## src/rtl/apb_fsm_controller_pkg.sv

```systemverilog
// apb_fsm_controller_pkg: shared AHB-to-APB bridge state encoding and peripheral select codes
package apb_fsm_controller_pkg;
   localparam logic [2:0] ST_IDLE     = 3'd0;
   localparam logic [2:0] ST_WWAIT    = 3'd1;
   localparam logic [2:0] ST_READ     = 3'd2;
   localparam logic [2:0] ST_WRITE    = 3'd3;
   localparam logic [2:0] ST_WRITEP   = 3'd4;
   localparam logic [2:0] ST_RENABLE  = 3'd5;
   localparam logic [2:0] ST_WENABLE  = 3'd6;
   localparam logic [2:0] ST_WENABLEP = 3'd7;
   localparam logic [2:0] PSEL_NONE   = 3'b000;
   localparam logic [2:0] PSEL_0      = 3'b001;
   localparam logic [2:0] PSEL_1      = 3'b010;
   localparam logic [2:0] PSEL_2      = 3'b100;
endpackage

```

## src/rtl/apb_fsm_controller.sv

```systemverilog
// apb_fsm_controller: AHB-to-APB bridge FSM with registered APB outputs
module apb_fsm_controller
   import apb_fsm_controller_pkg::*;
#(
   parameter int ADDR_WIDTH = 32,
   parameter int DATA_WIDTH = 32
) (
   input  logic                  Hclk,
   input  logic                  Hreset,
   input  logic                  valid,
   input  logic                  Hwrite,
   input  logic                  Hwrite_reg,
   input  logic [ADDR_WIDTH-1:0] Haddr,
   input  logic [ADDR_WIDTH-1:0] Haddr1,
   input  logic [ADDR_WIDTH-1:0] Haddr2,
   input  logic [DATA_WIDTH-1:0] Hwdata,
   input  logic [DATA_WIDTH-1:0] Hwdata1,
   input  logic [2:0]            temp_selx,
   input  logic                  Pready,
   output logic                  Pwrite,
   output logic                  Penable,
   output logic [2:0]            Pselx,
   output logic [ADDR_WIDTH-1:0] Paddr,
   output logic [DATA_WIDTH-1:0] Pwdata,
   output logic                  Hreadyout
);
   logic [2:0]            state_q, state_d;
   logic                  pwrite_q, pwrite_d;
   logic                  penable_q, penable_d;
   logic [2:0]            pselx_q, pselx_d;
   logic [ADDR_WIDTH-1:0] paddr_q, paddr_d;
   logic [DATA_WIDTH-1:0] pwdata_q, pwdata_d;
   logic                  in_enable;

   // next state, then APB outputs loaded according to the state being entered
   always_comb begin
      state_d   = state_q;
      pwrite_d  = pwrite_q;
      penable_d = penable_q;
      pselx_d   = pselx_q;
      paddr_d   = paddr_q;
      pwdata_d  = pwdata_q;
      case (state_q)
         ST_IDLE:     state_d = valid ? (Hwrite ? ST_WWAIT : ST_READ) : ST_IDLE;
         ST_WWAIT:    state_d = valid ? ST_WRITEP : ST_WRITE;
         ST_READ:     state_d = ST_RENABLE;
         ST_WRITEP:   state_d = ST_WENABLEP;
         ST_WRITE:    state_d = valid ? ST_WENABLEP : ST_WENABLE;
         ST_RENABLE,
         ST_WENABLE:  state_d = !Pready ? state_q : valid ? (Hwrite ? ST_WWAIT : ST_READ) : ST_IDLE;
         ST_WENABLEP: state_d = !Pready ? state_q : !Hwrite_reg ? ST_READ : valid ? ST_WRITEP : ST_WRITE;
      endcase
      case (state_d)
         ST_READ: begin
            pwrite_d  = 1'b0;
            penable_d = 1'b0;
            pselx_d   = temp_selx;
            paddr_d   = (state_q == ST_WENABLEP) ? Haddr2 : Haddr;
         end
         ST_WRITE, ST_WRITEP: begin
            pwrite_d  = 1'b1;
            penable_d = 1'b0;
            pselx_d   = temp_selx;
            paddr_d   = (state_q == ST_WWAIT) ? Haddr1 : Haddr2;
            pwdata_d  = (state_q == ST_WWAIT) ? Hwdata : Hwdata1;
         end
         ST_RENABLE, ST_WENABLE, ST_WENABLEP: penable_d = 1'b1;
         default: begin
            penable_d = 1'b0;
            pselx_d   = PSEL_NONE;
         end
      endcase
   end

   // state and APB output registers; reset aborts any transfer in flight
   always_ff @(posedge Hclk or posedge Hreset) begin
      if (Hreset) begin
         state_q   <= ST_IDLE;
         pwrite_q  <= 1'b0;
         penable_q <= 1'b0;
         pselx_q   <= PSEL_NONE;
         paddr_q   <= '0;
         pwdata_q  <= '0;
      end else begin
         state_q   <= state_d;
         pwrite_q  <= pwrite_d;
         penable_q <= penable_d;
         pselx_q   <= pselx_d;
         paddr_q   <= paddr_d;
         pwdata_q  <= pwdata_d;
      end
   end

   assign in_enable = (state_q == ST_RENABLE) || (state_q == ST_WENABLE) || (state_q == ST_WENABLEP);
   assign Hreadyout = !((state_q == ST_READ) || (state_q == ST_WRITEP) || (in_enable && !Pready));
   assign Pwrite    = pwrite_q;
   assign Penable   = penable_q;
   assign Pselx     = pselx_q;
   assign Paddr     = paddr_q;
   assign Pwdata    = pwdata_q;
endmodule

```

## config.mk

```make
export PLATFORM = ihp-sg13g2
export DESIGN_NAME = apb_fsm_controller
export DESIGN_NICKNAME = d
export VERILOG_FILES = /design/src/rtl/apb_fsm_controller_pkg.sv /design/src/rtl/apb_fsm_controller.sv
export SDC_FILE = /design/constraint.sdc
export NUM_CORES = 1
export LEC_CHECK = 0
export BUFFER_PORTS_ARGS = -buffer_cell sg13g2_buf_4
export CAP_MARGIN = 20
export CORE_MARGIN = 25
export CORE_UTILIZATION = 56
export DETAILED_ROUTE_END_ITERATION = 12
export GPL_TIMING_DRIVEN = 0
export PLACE_DENSITY = 0.89
export RECOVER_POWER = 100
export SYNTH_ARGS = -nofsm -noshare
export SYNTH_HDL_FRONTEND = slang
export SYNTH_SLANG_ARGS = --single-unit
```

## constraint.sdc

```tcl
create_clock -name Hclk -period 2.7 [get_ports Hclk]
set_input_delay 0.27 -clock Hclk [delete_from_list [all_inputs] [get_ports Hclk]]
set_output_delay 0.27 -clock Hclk [all_outputs]
set_load 0.005 [all_outputs]
```

# Word level (Yosys, flattened, before mapping)

Index checks and enable logic that the tools add are counted.

Eq/ne operators: 13
Muxes and demuxes: 15
Reductions and logical operators: 13

Operators by type and width:

| operator                                                        | count |
|---|---|
| 32-bit two-way mux                                              | 3 |
| 32-bit one-hot mux with 2 select lines                          | 1 |
| 3-bit == test, second input constant                            | 8 |
| 3-bit one-hot mux with 7 select lines                           | 1 |
| 3-bit by 2-bit == test with 1-bit output, second input constant | 4 |
| 3-bit two-way mux                                               | 4 |
| 3-bit one-hot mux with 2 select lines                           | 1 |
| 3-bit OR reduction                                              | 2 |
| 1-bit logical OR                                                | 4 |
| 2-bit two-way mux                                               | 2 |
| 2-bit OR reduction                                              | 2 |
| 3-bit by 1-bit == test with 1-bit output, second input constant | 1 |
| 3-bit logical NOT                                               | 1 |
| 1-bit logical NOT                                               | 2 |
| 1-bit two-way mux                                               | 2 |
| 1-bit one-hot mux with 2 select lines                           | 1 |
| 2-bit nonzero test                                              | 1 |
| 1-bit logical AND                                               | 1 |

Flip-flop bits (word level): 72
Input bits: 169
Output and inout bits: 70

# Longest topological paths before layout

Gate-level depths: netlist of the first run.

Word-level depth: 7
Depth in mapped cells: 12
Gate-level depth less buffers: 6

# Worst setup path after synthesis of the first run

No wires, ideal clock.

Kind: flip-flop to flip-flop
From: register state_q[0]
To: register pwdata_q[10], in the netlist Pwdata[10]
Library setup time: 122 ps
Arrival time: 1412 ps
Data required time: 2578 ps
Path slack: 1166 ps
Cell stages (with the launch flop): 13
Buffers on the path: 6
Period minus slack after synthesis: 1534 ps
Cells stage by stage: dfrbpq_1 -> buf_16 -> and2_2 -> buf_8 -> a221oi_1 -> a21o_2 -> buf_8 -> and4_1 -> buf_8 -> a21o_2 -> buf_16 -> buf_16 -> mux2_1

Word-level cells in the longest chain between the ends: 5

RTL lines:

| what                                                                             | RTL line                 | text |
|---|---|---|
| from (decl)                                                                      | apb_fsm_controller.sv:27 | `logic [2:0] state_q, state_d;` |
| from (signal assigned)                                                           | apb_fsm_controller.sv:85 | `state_q <= state_d;` |
| 3-bit == test                                                                    | apb_fsm_controller.sv:43 | `case (state_q)` |
| 2-bit OR reduction                                                               | apb_fsm_controller.sv:43 |  |
| 3-bit one-hot mux with 7 select lines                                            | apb_fsm_controller.sv:43 |  |
| 3-bit by 2-bit == test with 1-bit output / 3-bit == test (equally long branches) | apb_fsm_controller.sv:53 | `case (state_d)` |
| 2-bit OR reduction                                                               | apb_fsm_controller.sv:53 |  |
| to (signal assigned)                                                             | apb_fsm_controller.sv:90 | `pwdata_q <= pwdata_d;` |
| to (decl)                                                                        | apb_fsm_controller.sv:32 | `logic [DATA_WIDTH-1:0] pwdata_q, pwdata_d;` |

Several ways; a longest one is shown, not always the timed one.
A chain may end at the register's enable or synchronous reset.

# Worst setup path in the final report of the first run

From: register state_q[0]
To: register paddr_q[9], in the netlist Paddr[9]

Word-level cells in the longest chain between the ends: 6

RTL lines:

| what                                                                                | RTL line                 | text |
|---|---|---|
| 3-bit == test                                                                       | apb_fsm_controller.sv:43 |  |
| 2-bit OR reduction                                                                  | apb_fsm_controller.sv:43 |  |
| 3-bit one-hot mux with 7 select lines                                               | apb_fsm_controller.sv:43 |  |
| 3-bit by 2-bit == test with 1-bit output / 3-bit == test (equally long branches)    | apb_fsm_controller.sv:53 |  |
| 2-bit OR reduction                                                                  | apb_fsm_controller.sv:53 |  |
| 32-bit one-hot mux with 2 select lines / 2-bit nonzero test (equally long branches) | n/a                      |  |
| to (signal assigned)                                                                | apb_fsm_controller.sv:89 | `paddr_q <= paddr_d;` |
| to (decl)                                                                           | apb_fsm_controller.sv:31 | `logic [ADDR_WIDTH-1:0] paddr_q, paddr_d;` |

Several ways; a longest one is shown, not always the timed one.

==> flow_summary.yaml, run 1 <==
route:
  antenna_left: 0
  wl_metal3_mm: 13.4
  metal2_length_mm: 18.1
  vias: 6501
  drc: 0
  drt_iter0_drc: 804
  highest_layer: "Metal5"
  wl_mm: 34.1
  viasPerCell: 6.97
  first_pass_iters: 5
  wl_metal4_mm: 2.53
  wire_per_inst_um: 36.6
cts:
  root_buffer: "buf_4"
  postCtsHoldBufs: 0
  cts.sinks: 72
  clk_path_buf_depth: 2
  clkLatencyLatePin_ns: 0.34
  htree_levels: 4
  numCtsBuffers: 17
  cts_resized: 0
  clkTransAtPathRegs_ns: 0.04
  cts_setup_buffers: 0
  cts_tree: "built"
layout:
  final_cell_mix: "174 x buf_4, 147 x buf_1, 96 x mux2_1"
  drive_gt1_share_pct: 22.7
  diodes: 0
  fillers: 651
  mostFrequentLayoutCell: "buf_4"
  area_delta_synth_final_pct: 42.7
  fin_nets: 1096
  design_area_mm2: 0.0142
worst_hold_path:
  hold_class: "primary input to register"
  hold_start: "temp_selx[2]"
floorplan:
  die_w_um: 183
  fp-row-count: 34
  core-area_mm2: 0.0170
  initial_core_util_pct: 58.5
  tap_cells: 0
  io_pins: 239
  die-area_mm2: 0.0336
  chipHeight_um: 183
pwr:
  vdd_ir_drop_max_uv: 5820
  pwr-share-seq_pct: 30.9
  p_per_area_mw_per_mm2: 560
  p_clk_share_pct: 9.8
  p_sw_mw: 2.85
  totalPowerFinal_mw: 7.97
  internal_power_mw: 5.12
  swShare_pct: 35.7
  combPwrFrac_pct: 59.3
  p_leak_nw: 303
timing:
  worst_pin_slew_ns: 0.339
  drv_slew: 0
  setup_viol: 0
  hold_viol: 0
  min_period_over_period_pct: 91.8
  fin_skew_ns: 0.00447
  rsz0062_at_grt: "false"
  period_needed_ns: 2.48
  drv_fanout: 1
  relSlewSlack_pct: 86.5
  fmax_ghz: 0.404
  setup_tns_ns: 0
synth:
  synth.distinct_cells: 32
  syn_inst: 592
  synth_seq_area_share_pct: 35.4
  ys_warn_count: 1
  syn_area_mm2: 0.00996
  synth.net_count: 761
  synth.avg_cell_area_um2: 16.8
  ys_ff_latch: 72
worst_setup_path:
  crit_path_end_kind: "register"
  path_cells: "buf_16 -> buf_1 -> or2_1 -> a21o_1 -> buf_4 -> buf_1 -> o21ai_1 -> buf_1 -> buf_1 -> or2_1 -> buf_4 -> buf_1 -> buf_1 -> buf_1 -> a221oi_1"
  crit_end: "Paddr[9]$_DFFE_PP0P_"
  worst_path_largest_cell_delay_ns: 0.24
  worstPathRequired_ns: 2.90
  r2r_end: "Paddr[9]$_DFFE_PP0P_"
  critPathKind: "register to register"
  crit_fanout: 8
  startpoint: "state_q[0]$_DFF_PP0_"
  path_buf_inv: 10
  cp.arrival_ns: 2.67
  path_common_cell: "buf_1"
  worst-path-stages: 15
  r2r.worst_path.cells: 15
  worstSetupStartpointType: "register"
  slowest_stage: "buf_1"
  r2r-start: "state_q[0]$_DFF_PP0_"
  r2r_setup_slack_ns: 0.22
  path_delay_family: "buffers and inverters"
grt:
  grt_pass1_wl_mm: 50.0
  first_global_vias: 6490
  grt_antenna_before_repair: 0
  grt_overflow: 0
  grt_start_max_net_pins: 17
  grt_usage_pct: 13.4
status:
  outcome: "complete, but fails checks"
  violations: "fanout limit"
place:
  gp_congestion: 0.582
  post_dp_cell_area_mm2: 0.0140
  hpwl_mm: 28.8
  port_buffers: 237
flow_run:
  maxCapViolations: 0
## sequential cells by signal, summed over array words and instances, names as in the netlist
register	count
state_q	3
Pselx	3
Penable	1
Pwrite	1
Pwdata	32
Paddr	32
## synth_stat cells
library cell  count  area [um^2]
a21o_1           35          445
a21o_2            2         29.0
a21oi_1           4         36.3
a21oi_2           1         14.5
a221oi_1         66          958
a22oi_1           1         10.8
and2_1            2         18.1
and2_2            1         10.9
and3_1           32          406
and4_1            2         29.0
buf_1            47          341
buf_16            5          227
buf_2             5         45.4
buf_4            10          145
buf_8            10          236
dfrbpq_1         72         3530
inv_1            39          212
inv_2             1         7.26
mux2_1           96         1740
nand2_1           9         65.3
nand2b_1          3         27.2
nand2b_2          1         14.5
nand3_1          33          299
nand3b_1          2         25.4
nand4_1          33          359
nor2_1            2         14.5
nor2b_1           2         18.1
nor2b_2           1         12.7
nor3_1           32          290
o21ai_1          40          363
or2_1             2         18.1
or3_1             1         12.7
## area by class of cell
| class | instances | area [um^2] | share of cell area (%) |
|---|---|---|---|
| Sequential cell | 72 | 3530 | 24.8 |
| Timing Repair Buffer | 316 | 3900 | 27.5 |
| Inverter | 40 | 220 | 1.54 |
| Clock buffer | 17 | 392 | 2.76 |
| Clock inverter | 8 | 43.5 | 0.306 |
| Buffer | 77 | 916 | 6.45 |
| Multi-Input combinational cell | 403 | 5210 | 36.7 |
## layer usage
layer / vias to the layer above / global-route usage, %
Metal5: - / 0
Metal4: 18 / 0.706
Metal3: 445 / 18.8
Metal2: 3055 / 36.3
Metal1: 2983 / -
## worst reg2reg max path, stage by stage, from the launching register on
cell	delay, ns
dfrbpq_1	0.21
buf_16	0.09
buf_1	0.13
or2_1	0.16
a21o_1	0.13
buf_4	0.08
buf_1	0.15
o21ai_1	0.07
buf_1	0.16
buf_1	0.21
or2_1	0.13
buf_4	0.09
buf_1	0.18
buf_1	0.18
buf_1	0.24
a221oi_1	0.14
## power groups by stage
stage                     Combinational [mW]  Clock (mW)  Sequential [mW]
after floorplan                         3.01           0             2.47
after global placement                  4.38           0             2.49
final                                   4.73       0.780             2.46
after global routing                    5.06       0.837             2.50
after detailed placement                4.87           0             2.51
after CTS                               4.92       0.787             2.50
## through the flow
| stage | hold WS, ns | instances | util [%] | setup slack, ns |
|---|---|---|---|---|
| finish | 0.120 | 933 | 83.5 | 0.222 |
| global route | 0.102 | 933 | 83.5 | 0.105 |
| CTS | 0.106 | 933 | 84.6 | 0.303 |
| detailed placement | 0.292 | 908 | 82.1 | 0.325 |
| global placement | 0.278 | 829 | 78.7 | 0.437 |
| floorplan | 0.270 | 592 | - | 0.968 |
## how the worst min path moves through the flow
stage	to	slack (ns)	cells after the start
6_report	Pselx[2]$_DFFE_PP0N_	0.12	3
5_1_grt	Pselx[2]$_DFFE_PP0N_	0.10	3
4_1_cts	Pselx[2]$_DFFE_PP0N_	0.11	3
3_5_place_dp	Pselx[2]$_DFFE_PP0N_	0.29	2
3_3_place_gp	Pselx[1]$_DFFE_PP0N_	0.28	2
2_1_floorplan	Pselx[0]$_DFFE_PP0N_	0.27	2
## cells by family after synthesis
family                 Yosys count  share of synthesized area, %
AO/OA/AOI/OAI                  149                          18.6
buffers and inverters          117                          12.2
flip-flops                      72                          35.4
multiplexers                    96                          17.5
AND/OR/NAND/NOR                158                          16.3
No activity file was read; power rests on OpenSTA's default activity.
==> run 2: changes to the inputs <==
- ABC_AREA: default -> 1
- CORE_UTILIZATION: 56 -> 53
- PLACE_DENSITY: 0.89 -> 0.88
==> run 2 against run 1 <==
Compared with the run above:
- the flow still finishes with violations (fanout limit)
- sequential power is 2% lower
- critical path depth is the same
- area after synthesis down 18%
- setup slack gained 0.27 ns
- combinational power down 27%
- core utilization fell by 1.4 points
- hold slack got worse by 0.0070 ns
- die area decreased by 9.5%
- global-route usage shrank 1.2 points
- sequential cell count unchanged
- clock power fell by 2%
- synthesized cell count increased by 2.0%
- largest power group unchanged
- highest routed layer unchanged
==> flow_summary.yaml, run 2 <==
worst_setup_path:
  r2r.worst_path.cells: 15
  crit_fanout: 8
  critPathKind: "register to register"
  r2r_end: "Pwdata[3]$_DFFE_PP0P_"
  crit_path_end_kind: "register"
  worstPathRequired_ns: 2.89
  worstSetupStartpointType: "register"
  cp.arrival_ns: 2.40
  r2r-start: "state_q[2]$_DFF_PP0_"
  r2r_setup_slack_ns: 0.49
cts:
  postCtsHoldBufs: 0
  cts_tree: "built"
  clkLatencyLatePin_ns: 0.33
  cts.sinks: 72
  htree_levels: 4
  numCtsBuffers: 17
  clkTransAtPathRegs_ns: 0.04
  clk_path_buf_depth: 2
  cts_resized: 0
  root_buffer: "buf_4"
  cts_setup_buffers: 0
synth:
  synth_common_cells: "145 x nand2_1, 98 x a21oi_1, 97 x nor2b_1"
  synth.distinct_cells: 20
  synth.avg_cell_area_um2: 13.6
  ys_ff_latch: 72
  yosys-top-cells-area: "dfrbpq_1 43%, nand2_1 13%, a21oi_1 11%"
  synth.net_count: 773
  synth_seq_area_share_pct: 42.9
  syn_inst: 604
  yosysTopAreaCellShare_pct: 42.9
  syn_area_mm2: 0.00821
  synth_top_area_cell: "dfrbpq_1"
  yosysMostFrequentCell: "nand2_1"
  ys_warn_count: 1
  synth_ff_type: "dfrbpq_1"
floorplan:
  fp-row-count: 32
  tap_cells: 0
  die-area_mm2: 0.0304
  io_pins: 239
  die_w_um: 174
  chipHeight_um: 174
  core-area_mm2: 0.0150
  initial_core_util_pct: 54.8
layout:
  final_cell_mix: "173 x buf_4, 146 x nand2_1, 106 x buf_1"
  mostFrequentLayoutCell: "buf_4"
  diodes: 0
  fin_nets: 1089
  drive_gt1_share_pct: 22.7
  area_delta_synth_final_pct: 49.7
  fillers: 622
grt:
  first_global_vias: 5492
  grt_pass1_wl_mm: 41.6
  grt_antenna_before_repair: 0
  grt.busiest_layer: "Metal2"
  grt_overflow: 0
  use_metal4_pct: 0.305
  grtUsagemetal2_pct: 29.5
  grt_usage_pct: 12.2
  grtUsagemetal3_pct: 20.1
  grt_start_max_net_pins: 17
timing:
  min_period_over_period_pct: 81.9
  worst_pin_slew_ns: 0.292
  fmax_ghz: 0.452
  setup_tns_ns: 0
  relSlewSlack_pct: 88.3
  period_needed_ns: 2.21
  fin_skew_ns: 0.00579
  setup_viol: 0
  drv_slew: 0
  hold_viol: 0
  drv_fanout: 1
  rsz0062_at_grt: "false"
route:
  first_pass_iters: 4
  drt_iter0_drc: 428
  antenna_left: 0
  vias: 5482
  wl_mm: 28.0
  wire_per_inst_um: 30.2
  viasPerCell: 5.92
  drc: 0
pwr:
  p_sw_mw: 2.42
  p_clk_share_pct: 11.5
  combPwrFrac_pct: 52.0
  vdd_ir_drop_max_uv: 9620
  internal_power_mw: 4.19
  pwr-share-seq_pct: 36.5
  p_leak_nw: 273
  p_per_area_mw_per_mm2: 538
  totalPowerFinal_mw: 6.62
  swShare_pct: 36.6
place:
  port_buffers: 238
  hpwl_mm: 24.0
  gp_congestion: 0.620
status:
  outcome: "complete, but fails checks"
  violations: "fanout limit"
worst_hold_path:
  hold_class: "primary input to register"
  whs_path_depth: 3
  hold_start: "temp_selx[2]"
  hold_path_end: "Pselx[2]$_DFFE_PP0N_"
flow_run:
  maxCapViolations: 0
==> run 2: how the worst max path moves through the flow <==
| stage | from | end | cells after the start |
|---|---|---|---|
| after floorplan | Hreset | Paddr[0]$_DFFE_PP0P_ | 1 |
| after global placement | Hreset | Pselx[2]$_DFFE_PP0N_ | 2 |
| after detailed placement | state_q[2]$_DFF_PP0_ | Paddr[13]$_DFFE_PP0P_ | 17 |
| after CTS | state_q[2]$_DFF_PP0_ | Paddr[13]$_DFFE_PP0P_ | 17 |
| after global routing | state_q[1]$_DFF_PP0_ | Pwdata[1]$_DFFE_PP0P_ | 15 |
| final | state_q[2]$_DFF_PP0_ | Pwdata[3]$_DFFE_PP0P_ | 15 |
==> run 2: power by group through the flow <==
stage          Clock (mW)  Combinational [mW]  Sequential (mW)
2_1_floorplan           0                2.05             2.44
3_3_place_gp            0                3.34             2.45
3_5_place_dp            0                3.69             2.46
4_1_cts             0.768                3.70             2.45
5_1_grt             0.816                3.79             2.44
6_report            0.762                3.44             2.41
==> run 2: through the flow <==
step           instances  hold WS (ns)  utilization, %  setup WS (ns)  cell area [um^2]
2_1_floorplan        604         0.275               -          0.968              8210
3_3_place_gp         842         0.281            77.9          0.460             11700
3_5_place_dp         901         0.284            80.8          0.698             12100
4_1_cts              926        0.0989            83.7          0.680             12500
5_1_grt              926        0.0814            82.1          0.273             12300
6_report             926         0.113            82.1          0.489             12300
==> run 2: cell type report <==
| type | count | area [um^2] | area share [%] |
|---|---|---|---|
| Buffer | 50 | 512 | 4.16 |
| Clock buffer | 17 | 392 | 3.19 |
| Clock inverter | 8 | 43.5 | 0.354 |
| Inverter | 16 | 94.3 | 0.767 |
| Multi-Input combinational cell | 466 | 3960 | 32.2 |
| Sequential cell | 72 | 3530 | 28.7 |
| Timing Repair Buffer | 297 | 3770 | 30.6 |
==> run 2: critical path: stages (launching register included) <==
cell and delay (ns):
dfrbpq_1 0.19, buf_8 0.07, buf_1 0.16, inv_2 0.08, nor3_1 0.19, nor2_1 0.19, a21oi_1 0.16, nand2_1 0.09
nand2_1 0.13, nand2_2 0.08, buf_8 0.10, buf_8 0.07, buf_1 0.15, buf_8 0.12, buf_1 0.15, o21ai_1 0.14
==> run 2: cell families (layout without fill, tap and decap cells) <==
group / Yosys count / in the layout / synth area share [%]
flip-flops: 72 / 72 / 42.9
AO/OA/AOI/OAI: 139 / 139 / 15.5
AND/OR/NAND/NOR: 327 / 327 / 33.1
buffers and inverters: 66 / 388 / 8.50
==> run 2: metal layers <==
layer   up-vias  wire [um]
Metal4        3       1340
Metal1     2680          -
Metal2     2549      13600
Metal5        -         24
Metal3      250      13000
==> run 3: changes to the inputs <==
- CORE_UTILIZATION: 53 -> 49
- PLACE_DENSITY: 0.88 -> 0.83
- clock period: 2.7 -> 2.3 ns (I/O delays scaled with it)
==> run 3 against run 2 <==
Compared with the run above:
- the run still ends with fanout limit unresolved
- clock power increased by 18%
- routed wire length decreased by 0.63%
- cell count decreased by 0.11%
- sequential power increased by 17%
- clock-buffer cell count unchanged
- maximum frequency increased by 5.3%
- via count decreased by 3.6%
- clock skew decreased by 0.0021 ns
- total power increased by 17%
- sequential cell count unchanged
- largest power group unchanged
==> flow_summary.yaml, run 3 (synthesized netlist as in run 2, its figures left out) <==
place:
  post_dp_cell_area_mm2: 0.0121
  gp_congestion: 0.605
  hpwl_mm: 23.8
  dp.cells: 900
  port_buffers: 238
worst_setup_path:
  worst_path_largest_cell_delay_ns: 0.20
  cp.arrival_ns: 2.30
  path_cells: "buf_8 -> buf_1 -> nor2_1 -> nand2_1 -> nor2_1 -> nor2_1 -> nand2_1 -> a21oi_1 -> nand3_1 -> nand2_2 -> nand2_2 -> buf_8 -> buf_8 -> buf_1 -> buf_1 -> buf_1 -> o21ai_1"
  r2r_setup_slack_ns: 0.20
  crit_path_end_kind: "register"
  critPathKind: "register to register"
  crit_fanout: 8
  worstSetupStartpointType: "register"
  r2r.worst_path.cells: 17
  startpoint: "state_q[2]$_DFF_PP0_"
  r2r_end: "Pwdata[2]$_DFFE_PP0P_"
  slowest_stage: "dfrbpq_1"
  crit_end: "Pwdata[2]$_DFFE_PP0P_"
  r2r-start: "state_q[2]$_DFF_PP0_"
  path_common_cell: "buf_1"
  worstPathRequired_ns: 2.49
timing:
  fmax_ghz: 0.476
  worst_pin_slew_ns: 0.246
  min_period_over_period_pct: 91.3
  period_needed_ns: 2.10
  fin_skew_ns: 0.00371
  setup_viol: 0
  relSlewSlack_pct: 90.2
  setup_tns_ns: 0
  drv_slew: 0
  drv_fanout: 1
  rsz0062_at_grt: "false"
  hold_viol: 0
layout:
  drive_gt1_share_pct: 23.0
  utilization_pct: 76.8
  mostFrequentLayoutCell: "buf_4"
  design_area_mm2: 0.0123
  fin_nets: 1088
  instances_no_fill: 925
  fillers: 728
  diodes: 0
  area_delta_synth_final_pct: 50.0
  final_cell_mix: "174 x buf_4, 146 x nand2_1, 102 x buf_1"
grt:
  grt_overflow: 0
  first_global_vias: 5348
  grt_antenna_before_repair: 0
  grt_usage_pct: 11.5
  grt_start_max_net_pins: 17
  grt_pass1_wl_mm: 40.6
pwr:
  internal_power_mw: 4.92
  p_leak_nw: 332
  pwr-share-seq_pct: 36.5
  combPwrFrac_pct: 51.9
  totalPowerFinal_mw: 7.75
  swShare_pct: 36.6
  p_clk_share_pct: 11.6
  p_sw_mw: 2.84
  p_per_area_mw_per_mm2: 629
  vdd_ir_drop_max_uv: 19400
floorplan:
  tap_cells: 0
  initial_core_util_pct: 51.2
  die-area_mm2: 0.0322
  die_w_um: 179
  io_pins: 239
  core-area_mm2: 0.0160
  fp-row-count: 33
  chipHeight_um: 179
cts:
  clk_path_buf_depth: 2
  postCtsHoldBufs: 0
  cts_setup_buffers: 0
  root_buffer: "buf_4"
  clkLatencyLatePin_ns: 0.33
  cts_resized: 0
  cts.sinks: 72
  clkTransAtPathRegs_ns: 0.03
  cts_tree: "built"
  htree_levels: 4
  numCtsBuffers: 17
route:
  viasPerCell: 5.71
  drt_iter0_drc: 358
  first_pass_iters: 5
  wl_mm: 27.8
  drc: 0
  antenna_left: 0
  vias: 5285
  wire_per_inst_um: 30.1
flow_run:
  maxCapViolations: 0
worst_hold_path:
  hold_class: "primary input to register"
  whs_path_depth: 3
status:
  violations: "fanout limit"
  outcome: "complete, but fails checks"
==> run 3: cell count changes in the layout (fill, tap and decap cells not counted), sizes merged <==
cell / delta
buf: -4
dlygate4sd2: +3
==> run 3: worst min-delay path by stage <==
stage,from,to
2_1_floorplan,Pwdata[27]$_DFFE_PP0P_,Pwdata[27]$_DFFE_PP0P_
3_3_place_gp,Pwdata[10]$_DFFE_PP0P_,Pwdata[10]$_DFFE_PP0P_
3_5_place_dp,Pwdata[9]$_DFFE_PP0P_,Pwdata[9]$_DFFE_PP0P_
4_1_cts,temp_selx[0],Pselx[0]$_DFFE_PP0N_
5_1_grt,temp_selx[2],Pselx[2]$_DFFE_PP0N_
6_report,temp_selx[0],Pselx[0]$_DFFE_PP0N_
==> run 3: area by class of cell <==
cell class | count | area, um^2 | share of cell area [%]
buffer | 50 | 503 | 4.08
clock buffer | 17 | 392 | 3.18
clock inverter | 8 | 43.5 | 0.353
inverter | 16 | 94.3 | 0.766
multi-input combinational | 466 | 3980 | 32.3
sequential | 72 | 3530 | 28.6
timing repair buffer | 296 | 3780 | 30.7
==> run 3: through the flow <==
stage	setup WS (ns)	hold slack (ns)
floorplan	0.608	0.275
global placement	0.0799	0.282
detailed placement	0.184	0.284
CTS	0.178	0.0567
global route	0.0110	0.0472
finish	0.199	0.0694
==> run 3: critical path, delay by kind of cell (launching register included) <==
kind	cells	cell delay, ns
AO/OA/AOI/OAI	2	0.26
buffers and inverters	7	0.87
flip-flops	1	0.20
AND/OR/NAND/NOR	8	0.64
==> run 3: power groups by stage <==
stage	combinational, mW	sequential, mW	clock, mW
2_1_floorplan	2.41	2.86	0
3_3_place_gp	3.93	2.88	0
3_5_place_dp	4.32	2.89	0
4_1_cts	4.35	2.88	0.904
5_1_grt	4.45	2.87	0.961
6_report	4.02	2.83	0.898
==> run 3: layer usage <==
metal / up-vias / wire length [um] / track usage [%]
Metal1: 2684 / - / -
Metal5: - / 10 / 0
Metal3: 193 / 12800 / 18.4
Metal2: 2405 / 13800 / 28.6
Metal4: 3 / 1170 / 0.369
